--- src/rtl/pwd_candidate_streamer.sv ---
// pwd_candidate_streamer: brute-force candidate generator feeding the top_sha byte interface
// Enumerates every string over CHAR_FIRST..CHAR_LAST, lengths 1..MAX_LEN, in odometer order.
// Ports: clk, rst (async active-low); start (begin enumeration in IDLE/DONE), abort (to IDLE),
// hash_done (digest consumed); byte_rdy/byte_stop/data_out to top_sha; cand/cand_len current
// candidate (byte 0 in [7:0]); busy (SEND/STOP/ADV); exhausted (DONE).
module pwd_candidate_streamer #(
  parameter int MAX_LEN = 4,
  parameter logic [7:0] CHAR_FIRST = 8'h61,
  parameter logic [7:0] CHAR_LAST = 8'h7A,
  localparam int LW = $clog2(MAX_LEN + 1),
  localparam int CW = 8 * MAX_LEN
) (
  input  logic          clk,
  input  logic          rst,
  input  logic          start,
  input  logic          abort,
  input  logic          hash_done,
  output logic          byte_rdy,
  output logic          byte_stop,
  output logic [7:0]    data_out,
  output logic [CW-1:0] cand,
  output logic [LW-1:0] cand_len,
  output logic          busy,
  output logic          exhausted
);
  typedef enum logic [2:0] {IDLE, SEND, STOP, ADV, DONE} state_t;
  state_t state, nstate;
  logic [LW-1:0] idx, inc_len;
  logic [CW-1:0] inc;
  logic carry, last;
  // Odometer increment: last byte is least significant; a full carry grows the length.
  always_comb begin
    inc = cand;
    inc_len = cand_len;
    carry = 1'b1;
    last = cand_len == LW'(MAX_LEN);
    for (int i = MAX_LEN - 1; i >= 0; i--)
      if (LW'(i) < cand_len) begin
        last = last & (cand[8*i +: 8] == CHAR_LAST);
        inc[8*i +: 8] = carry ? (cand[8*i +: 8] == CHAR_LAST ? CHAR_FIRST : cand[8*i +: 8] + 8'd1) : cand[8*i +: 8];
        carry = carry & (cand[8*i +: 8] == CHAR_LAST);
      end
    if (carry) begin
      inc_len = cand_len + LW'(1);
      for (int i = 0; i < MAX_LEN; i++) inc[8*i +: 8] = LW'(i) <= cand_len ? CHAR_FIRST : 8'h00;
    end
  end
  always_comb begin
    nstate = state;
    case (state)
      IDLE: nstate = start ? SEND : IDLE;
      SEND: nstate = abort ? IDLE : (idx == cand_len - LW'(1) ? STOP : SEND);
      STOP: nstate = abort ? IDLE : (hash_done ? (last ? DONE : ADV) : STOP);
      ADV:  nstate = abort ? IDLE : SEND;
      DONE: nstate = abort ? IDLE : (start ? SEND : DONE);
      default: nstate = IDLE;
    endcase
  end
  always_ff @(posedge clk or negedge rst) begin
    if (!rst) begin
      state <= IDLE;
      cand <= '0;
      cand_len <= '0;
      idx <= '0;
    end else begin
      state <= nstate;
      idx <= (state == SEND && nstate == SEND) ? idx + LW'(1) : '0;
      if ((state == IDLE || state == DONE) && nstate == SEND) begin
        cand <= CW'(CHAR_FIRST);
        cand_len <= LW'(1);
      end else if (state == ADV && nstate == SEND) begin
        cand <= inc;
        cand_len <= inc_len;
      end
    end
  end
  assign byte_rdy = state == SEND;
  assign byte_stop = state == STOP;
  assign data_out = state == SEND ? 8'(cand >> (8 * idx)) : 8'h00;
  assign busy = state == SEND || state == STOP || state == ADV;
  assign exhausted = state == DONE;
endmodule

--- config.mk ---
export PLATFORM = asap7
export DESIGN_NAME = pwd_candidate_streamer
export DESIGN_NICKNAME = d
export VERILOG_FILES = /design/src/rtl/pwd_candidate_streamer.sv
export SDC_FILE = /design/constraint.sdc
export NUM_CORES = 1
export LEC_CHECK = 0
export BUFFER_PORTS_ARGS = -buffer_cell BUFx4_ASAP7_75t_R
export CELL_PAD_IN_SITES_DETAIL_PLACEMENT = 1
export CELL_PAD_IN_SITES_GLOBAL_PLACEMENT = 2
export CORE_ASPECT_RATIO = 1.4
export CORE_MARGIN = 1
export CORE_UTILIZATION = 34
export CORNER = TC
export CTS_CLUSTER_DIAMETER = 8
export CTS_CLUSTER_SIZE = 14
export DETAILED_ROUTE_END_ITERATION = 10
export PLACE_DENSITY_LB_ADDON = 0.1
export SLEW_MARGIN = 10
export SYNTH_ARGS = -nofsm -noshare
export SYNTH_HDL_FRONTEND = slang
export SYNTH_SLANG_ARGS = --single-unit
export TNS_END_PERCENT = 20
--- constraint.sdc ---
# times in ps, capacitances in fF
create_clock -name clk -period 460 [get_ports clk]
set_input_delay 115 -clock clk [delete_from_list [all_inputs] [get_ports clk]]
set_output_delay 115 -clock clk [all_outputs]
set_load 5 [all_outputs]
==> run_results.csv, run 1 <==
group,metric,value,unit
route,ant_nets,0,
sta,hold_violations,0,
setup_path,worstPathArrival,327,ps
yosys,synth_most_common_cell,"INVx1",
setup_path,cp_max_fo,32,
clock_network,clockBufferDepth,2,
route,viasPerCell,6.93,
place,place_area,57.6,µm²
global_routing,grt_pass1_wl,2160,µm
sta,slew_headroom,64.3,%
power_and_ir_drop,clkPwrFrac,9.4,%
layout,nNetsFinal,487,
sta,tightest_slew,114,ps
sta,skew,4.25,ps
layout,drive_above_1_share,32.8,%
clock_network,clk_latency,58,ps
sta,drv_slew,0,
route,dr.first_iter.drc_count,57,
min_path,whs_path_depth,1,
layout,nFillCells,937,
sta,period_share,96.1,%
yosys,synth_area_leaders,"DFFASRHQNx1 (33%), NAND2x1 (5.9%), AO21x1 (4.6%)",
clock_network,htree_levels,2,
setup_path,regToRegSetupSlack,20,ps
route,drc_errors,0,
floorplan,die_w,12.0,µm
setup_path,path_buf_inv,2,
floorplan,core,137,µm²
yosys,synth-simple-area-share,32.1,%
clock_network,cts_setup_buffers,0,
sta,fin_crit,442,ps
floorplan,die_h,16.0,µm
power_and_ir_drop,power_frac_seq,20.0,%
setup_path,r2r-end,"cand[6]",
route,routed_wl,1400,µm
layout,diodes,0,
global_routing,grt_usage,8.84,%
layout,fin_util,42.6,%
clock_network,cts.sinks,41,
min_path,holdCritStartpoint,"cand[30]",
route,num_vias,4043,
run,drv_cap,0,
power_and_ir_drop,power.total,0.685,mW
global_routing,grt_pass1_vias,3943,
setup_path,slowest_stage,"DFFASRHQNx1",
yosys,synth_cell_types,36,
setup_path,r2r_cells,9,
power_and_ir_drop,p_comb_share,70.7,%
yosys,synth-compound-area-share,25.8,%
floorplan,row_count,51,
power_and_ir_drop,p_leak,49.3,nW
run_status,status,"finished clean",
yosys,async_reset_ff_share,100,%
global_routing,gr-total-overflow,0,
sta,fmax,2260,MHz
setup_path,critPathLaunchType,"flop",
global_routing,grt_max_degree,42,
setup_path,path_class,"reg2out",
layout,syn2layout_area_growth,23.0,%
sta,rsz0062_at_grt,"no",
setup_path,critPathMaxStageDelay,87,ps
yosys,syn_avg_cell_area,0.125,µm²
setup_path,crit_family,"buffers and inverters",
yosys,synth_top_cell_area_share,32.8,%
place,port_buffers,51,
setup_path,r2r_start,"cand[14]",
yosys,ys_seq_area_share,32.8,%
min_path,hold_end,"cand[30]",
power_and_ir_drop,netSwitchingPower,0.343,mW
clock_network,cts_root_buffer,"BUFx4",
power_and_ir_drop,swShare,50.0,%
power_and_ir_drop,ir_drop,0.00261,V
yosys,synthCells,380,
yosys,synthFlopType,"DFFASRHQNx1",
yosys,synth_area,47.4,µm²
setup_path,end_kind,"output pin",
yosys,ys_seq_elements,41,
setup_path,cp.required,345,ps
yosys,synth_top_area_cell,"DFFASRHQNx1",
floorplan,ioPinCount,52,
setup_path,path_cells,"BUFx3, NAND2x1, OA211x2, OA21x2, BUFx4",
power_and_ir_drop,p_int,0.342,mW
clock_network,cts_tree,"built",
route,firstDrtPassIters,4,
min_path,hold_class,"reg2reg",
yosys,synth_commonest_cells,"INVx1 (44), DFFASRHQNx1 (41), NAND2x1 (32), AO21x1 (25), NOR2x1 (25)",
route,wl_per_cell,2.40,µm
power_and_ir_drop,power_density,11800,nW/µm²
clock_network,cts_hold_buffers,0,
yosys,synth_fa_ha_area_share,0,%
sta,fin_setup_tns,0,ps
floorplan,start_util,34.6,%
place,dp_hpwl,1120,µm
clock_network,clkTransAtPathRegs,26,ps
yosys,synth_xor_area_share,1.35,%
sta,setup_viol,0,
yosys,synth_comb_area_leader,"simple AND/OR/NAND/NOR gates",
yosys,yosys_warnings,1,
clock_network,cts_resized,0,
sta,timing.hold.ws,63.9,ps
layout,design_area,58.3,µm²
place,routabilityCongestion,0.557,
clock_network,cts_buffers,5,
floorplan,die_area,191,µm²
==> state kept, by name, indices dropped and copies added (netlist names) <==
register / cells
cand: 32
cand_len: 3
idx: 3
state: 3
==> worst max path at each step <==
stage | startpoint | slack (ps) | cells after the start | end
finish | idx[1] | 18 | 5 | data_out[4]
global route | cand[14] | 5 | 9 | cand[6]
CTS | idx[1] | 17 | 5 | data_out[0]
detailed placement | cand[14] | 20 | 9 | cand[6]
global placement | cand[13] | 22 | 9 | cand[6]
floorplan | cand[12] | 18 | 10 | cand[25]
==> through the flow <==
stage                     cells  setup WS (ps)
after floorplan             420           17.6
after global placement      577           21.7
after detailed placement    577           20.4
after CTS                   583           16.6
after global routing        583           4.79
final                       583           17.9
==> layout by cell type (no fill, tap or decap), drive strengths merged <==
cell type / count
AO22: 5
OA31: 2
INV: 45
AND3: 18
AOI22: 9
AOI21: 5
OR4: 7
BUF: 80
OR5: 9
AND4: 13
NAND3: 2
OR2: 13
NOR3: 1
OR3: 23
AO32: 8
DFFASRHQN: 41
AO21: 26
XOR2: 3
AND5: 1
XNOR2: 1
NOR2: 25
AO221: 6
OA211: 18
NAND2: 33
AND2: 19
TIEHI: 41
AOI211: 2
OA21: 17
OAI21: 8
==> layout make-up <==
type / count / area, µm² / area share [%]
timing repair buffer: 74 / 7.22 / 12.4
clock buffer: 6 / 0.714 / 1.23
inverter: 45 / 1.98 / 3.40
tie: 41 / 1.79 / 3.08
sequential: 41 / 15.5 / 26.7
tap: 102 / 2.97 / 5.10
multi-input combinational: 274 / 28.1 / 48.2
==> metal layers <==
layer / track usage, % / vias to the layer above / routed length [µm]
M1: - / 1519 / -
M2: 18.3 / 2344 / 514
M3: 20.7 / 146 / 787
M4: 1.31 / 34 / 62
M5: 1.88 / 0 / 35
M6: 0 / 0 / 0
M7: 0 / - / 0
==> power by group through the flow <==
stage,Sequential (mW),Clock (mW),Combinational (mW)
floorplan,0.139,0,0.374
global placement,0.139,0,0.486
detailed placement,0.140,0,0.486
CTS,0.137,0.0657,0.487
global route,0.139,0.0682,0.506
finish,0.137,0.0643,0.484
==> cell families after synthesis <==
kind of cell | after synthesis
compound gates | 106
xor+xnor | 4
buf+inv | 64
flops | 41
other cells | 1
simple gates | 164
No activity file was read; power rests on OpenSTA's default activity.
==> run 2, diff against run 1 <==
CORE_UTILIZATION = 35   (was 34)
CTS_BUF_LIST = BUFx4_ASAP7_75t_R   (was not set)
==> run 2 against run 1 <==
  * Via count decreased by 1.1%
  * Design area increased by 0.38%
  * Hold slack got worse by 1.7 ps
  * Total power increased by 0.32%
  * Clock skew decreased by 0.082 ps
  * Critical path depth increased by 4
  * Flip-flop and latch count unchanged
  * Non-clock buffer count increased by 2
  * Sequential power about the same
  * Critical endpoint is now cand[9]
  * Largest cell class unchanged
==> run_results.csv, run 2 (same netlist as run 1, synthesis figures left out) <==
group,metric,value,unit
route,dr.first_iter.drc_count,82,
run,drv_cap,0,
floorplan,start_util,35.9,%
place,place_area,57.7,µm²
sta,skew,4.17,ps
setup_path,regToRegSetupSlack,21,ps
floorplan,die_w,11.8,µm
layout,syn2layout_area_growth,23.5,%
setup_path,cp.required,501,ps
min_path,holdCritStartpoint,"cand[30]",
run_status,status,"finished clean",
global_routing,grt_pass1_wl,2090,µm
layout,regMostFlops,"cand",
layout,diodes,0,
setup_path,path_class,"reg2reg",
clock_network,clockBufferDepth,2,
clock_network,cts_tree,"built",
clock_network,cts_setup_buffers,0,
sta,rsz0062_at_grt,"no",
layout,final_common_cell,"BUFx4",
floorplan,die_h,15.8,µm
layout,drive_above_1_share,33.4,%
floorplan,ioPinCount,52,
floorplan,die_area,187,µm²
clock_network,cts_hold_buffers,0,
layout,multi_input_area,28.1,µm²
route,routed_wl,1370,µm
route,viasPerCell,6.84,
global_routing,grt_usage,9.06,%
clock_network,htree_levels,2,
floorplan,row_count,50,
sta,slew_headroom,64.1,%
layout,design_area,58.5,µm²
clock_network,cts_root_buffer,"BUFx4",
min_path,hold_end,"cand[30]",
setup_path,end_kind,"flop",
layout,layout_common_cells,"BUFx4 (59), INVx1 (44), DFFASRHQNx1 (41), TIEHIx1 (41), NAND2x1 (32)",
global_routing,gr-total-overflow,0,
power_and_ir_drop,p_leak,49.7,nW
clock_network,clk_latency,58,ps
sta,setup_viol,0,
sta,fmax,2280,MHz
min_path,whs_path_depth,1,
sta,fin_setup_tns,0,ps
route,drc_errors,0,
place,dp_hpwl,1100,µm
layout,nFillCells,923,
sta,fin_crit,439,ps
setup_path,r2r_cells,9,
layout,nNetsFinal,489,
power_and_ir_drop,ir_drop,0.00246,V
sta,period_share,95.3,%
setup_path,cp_max_fo,10,
min_path,hold_class,"reg2reg",
setup_path,worstPathArrival,479,ps
layout,largest_reg_flops,32,
route,num_vias,4000,
clock_network,cts.sinks,41,
power_and_ir_drop,power_density,11700,nW/µm²
setup_path,critPathLaunchType,"flop",
setup_path,r2r-end,"cand[9]",
global_routing,grt_pass1_vias,3840,
clock_network,clkTransAtPathRegs,23,ps
sta,tightest_slew,115,ps
floorplan,core,132,µm²
place,port_buffers,51,
sta,drv_slew,0,
setup_path,r2r_start,"cand[28]",
place,routabilityCongestion,0.568,
route,firstDrtPassIters,3,
global_routing,grt_max_degree,42,
layout,regArea,15.5,µm²
clock_network,cts_resized,0,
route,ant_nets,0,
sta,hold_violations,0,
route,wl_per_cell,2.34,µm
clock_network,cts_buffers,5,
-- run 2: changes by cell type in the layout (fill, tap and decap cells not counted), sizes merged --
cell	change
BUF	+4
-- run 2: power by group --
part	leakage [nW]	switching [mW]	internal [mW]
logic	42.3	0.283	0.203
registers	6.50	0.0247	0.111
clock network	0.955	0.0347	0.0312
total	49.7	0.342	0.345
-- run 2: critical path, stage by stage, from the launching register on --
cell and delay, ps:
DFFASRHQNx1 76, OR2x2 32, OR5x1 62, OR3x1 45
OA31x2 36, OA21x2 41, NOR2x1 35, BUFx3 38
AND4x1 35, OR3x1 18
-- run 2: final cells by class --
| cell class | count | share of cell area [%] |
|---|---|---|
| timing repair buffer | 76 | 12.6 |
| inverter | 45 | 3.39 |
| clock buffer | 8 | 1.40 |
| tie | 41 | 3.06 |
| tap | 100 | 4.98 |
| multi-input combinational | 274 | 48.0 |
| sequential | 41 | 26.6 |
-- run 2: per-layer routing --
metal | wire (µm) | vias to the layer above | GRT usage, % | share of wire (%)
M1 | - | 1525 | - | -
M2 | 486 | 2251 | 18.6 | 36
M3 | 760 | 184 | 21.0 | 56
M4 | 78 | 40 | 1.63 | 5.7
M5 | 42 | 0 | 2.23 | 3.1
M6 | 0 | 0 | 0 | 0
M7 | 0 | - | 0 | 0
-- run 2: per-stage QoR --
step	instances	hold WS [ps]	utilization, %	setup WS (ps)	total power [mW]
final	585	62.2	44.4	21.4	0.688
after global placement	577	63.0	43.7	25.1	0.623
after CTS	585	62.6	44.4	23.6	0.690
after detailed placement	577	63.2	43.7	23.4	0.624
after floorplan	420	59.7	-	17.6	0.513
after global routing	585	66.3	44.4	7.47	0.713
-- run 2: how the worst max path moves through the flow --
stage / start / endpoint / slack (ps)
floorplan: cand[12] / cand[25] / 18
global placement: cand[14] / cand[5] / 25
detailed placement: idx[2] / cand[8] / 23
CTS: idx[2] / cand[8] / 24
global route: idx[2] / cand[8] / 7
finish: cand[28] / cand[9] / 21
==> run 3, diff against run 2 <==
PLACE_DENSITY = 0.83   (was not set)
PLACE_DENSITY_LB_ADDON = not set   (was 0.1)
==> run 3 against run 2 <==
  * Worst setup slack lost 9.2 ps
  * Register-to-register slack lost 9 ps
  * Wire length shrank 2.3%
  * Largest cell class unchanged
  * Clock power is 9.6% lower
  * Cell count fell by 0.34%
  * Design area shrank 0.52%
  * Count of clock-buffer cells in the layout shrank 3
  * Via count increased by 3.5%
  * Critical path depth unchanged
  * Fmax fell by 2.1%
  * Total power down 1.4%
  * Utilization shrank 0.23 points
==> run_results.csv, run 3 (same netlist as run 1, synthesis figures left out) <==
group,metric,value,unit
layout,final_common_cell,"BUFx4",
layout,layout_common_cells,"BUFx4 (56), INVx1 (44), DFFASRHQNx1 (41), TIEHIx1 (41), NAND2x1 (32)",
global_routing,grt_usage,8.67,%
sta,skew,4.17,ps
sta,fmax,2230,MHz
layout,nNetsFinal,487,
layout,diodes,0,
sta,fin_setup_tns,0,ps
place,dp_hpwl,1050,µm
sta,fin_crit,448,ps
global_routing,grt_pass1_vias,3865,
setup_path,worstPathArrival,491,ps
floorplan,die_h,15.8,µm
clock_network,cts.sinks,41,
setup_path,end_kind,"flop",
route,firstDrtPassIters,3,
floorplan,core,132,µm²
sta,slew_headroom,65.9,%
layout,syn2layout_area_growth,22.8,%
sta,setup_viol,0,
global_routing,grt_max_degree,42,
route,viasPerCell,7.10,
sta,drv_slew,0,
clock_network,clk_latency,59,ps
route,dr.first_iter.drc_count,118,
place,port_buffers,51,
route,num_vias,4141,
clock_network,cts_buffers,5,
floorplan,die_area,187,µm²
global_routing,grtUsagem4,1.81,%
layout,design_area,58.2,µm²
sta,hold_violations,0,
clock_network,cts_hold_buffers,0,
sta,rsz0062_at_grt,"no",
clock_network,cts_setup_buffers,0,
place,routabilityCongestion,0.579,
floorplan,die_w,11.8,µm
place,place_area,57.5,µm²
clock_network,htree_levels,2,
layout,largest_reg_flops,32,
power_and_ir_drop,p_leak,49.2,nW
run_status,status,"finished clean",
global_routing,grt_util_m3,19.8,%
setup_path,critPathLaunchType,"flop",
route,routed_wl,1340,µm
sta,tightest_slew,109,ps
setup_path,cp_max_fo,10,
global_routing,grt_pass1_wl,2010,µm
route,wl_per_cell,2.29,µm
clock_network,clockBufferDepth,2,
floorplan,ioPinCount,52,
route,drc_errors,0,
layout,regMostFlops,"cand",
global_routing,gr-total-overflow,0,
run,drv_cap,0,
power_and_ir_drop,power_density,11600,nW/µm²
min_path,hold_class,"reg2reg",
floorplan,start_util,35.9,%
clock_network,cts_tree,"built",
clock_network,clkTransAtPathRegs,27,ps
clock_network,cts_resized,0,
power_and_ir_drop,ir_drop,0.00218,V
global_routing,busiest_layer,"M3",
clock_network,cts_root_buffer,"BUFx4",
setup_path,path_class,"reg2reg",
route,ant_nets,0,
setup_path,cp.required,504,ps
floorplan,row_count,50,
global_routing,grt_use_m2,17.8,%
layout,drive_above_1_share,33.1,%
sta,period_share,97.3,%
## run 3: cell count changes in the layout (fill, tap and decap cells not counted), sizes merged
cell	change
BUF	-5
INV	+3
## run 3: power breakdown
group / internal [mW] / switching, mW / total (mW)
sequential: 0.111 / 0.0285 / 0.139
clock: 0.0215 / 0.0381 / 0.0595
combinational: 0.201 / 0.278 / 0.479
total: 0.333 / 0.345 / 0.678
## run 3: worst paths after layout
| kind | startpoint | cells after the start | slack, ps | endpoint |
|---|---|---|---|---|
| min | cand[30] | 1 | 65 | cand[30] |
| max | cand[14] | 9 | 12 | cand[10] |
| max reg2reg | cand[14] | 9 | 12 | cand[10] |
| max in group asynchronous | rst | 1 | 359 | cand[28] |
| min reg2reg | cand[30] | 1 | 65 | cand[30] |
| min in group asynchronous | rst | 1 | 71 | idx[0] |
## run 3: worst max-delay path, stage by stage, from the launching register on
cell and delay (ps):
DFFASRHQNx1 65, OR4x1 46, OR5x1 68, OR3x1 46, OA31x2 36, OA21x2 42
NOR2x1 37, BUFx3 38, AND4x1 33, AO21x1 17
## run 3: routing by layer
layer / part of all wire [%] / wire length [µm] / vias up
M7: 0 / 0 / -
M6: 0 / 0 / 0
M5: 2.9 / 39 / 0
M4: 7.6 / 101 / 44
M3: 55 / 738 / 224
M2: 34 / 457 / 2352
M1: - / - / 1521
## run 3: final cells by class
class	instances	area [µm²]
tap	100	2.92
clock buffer	5	0.510
multi-input combinational	274	28.1
inverter	45	1.98
fill	893	73.7
clock inverter	3	0.175
tie	41	1.79
timing repair buffer	74	7.22
sequential	41	15.5
## run 3: stage by stage
step                      util [%]  setup slack [ps]  hold WS [ps]  std cells  power (mW)
final                         44.1              12.3          65.1        583       0.678
after global routing          44.1              1.07          68.5        583       0.700
after CTS                     44.1              16.2          64.6        583       0.677
after detailed placement      43.6              19.6          65.3        575       0.619
after global placement        43.6              26.3          65.2        575       0.615
after floorplan                  -              17.6          59.7        420       0.513
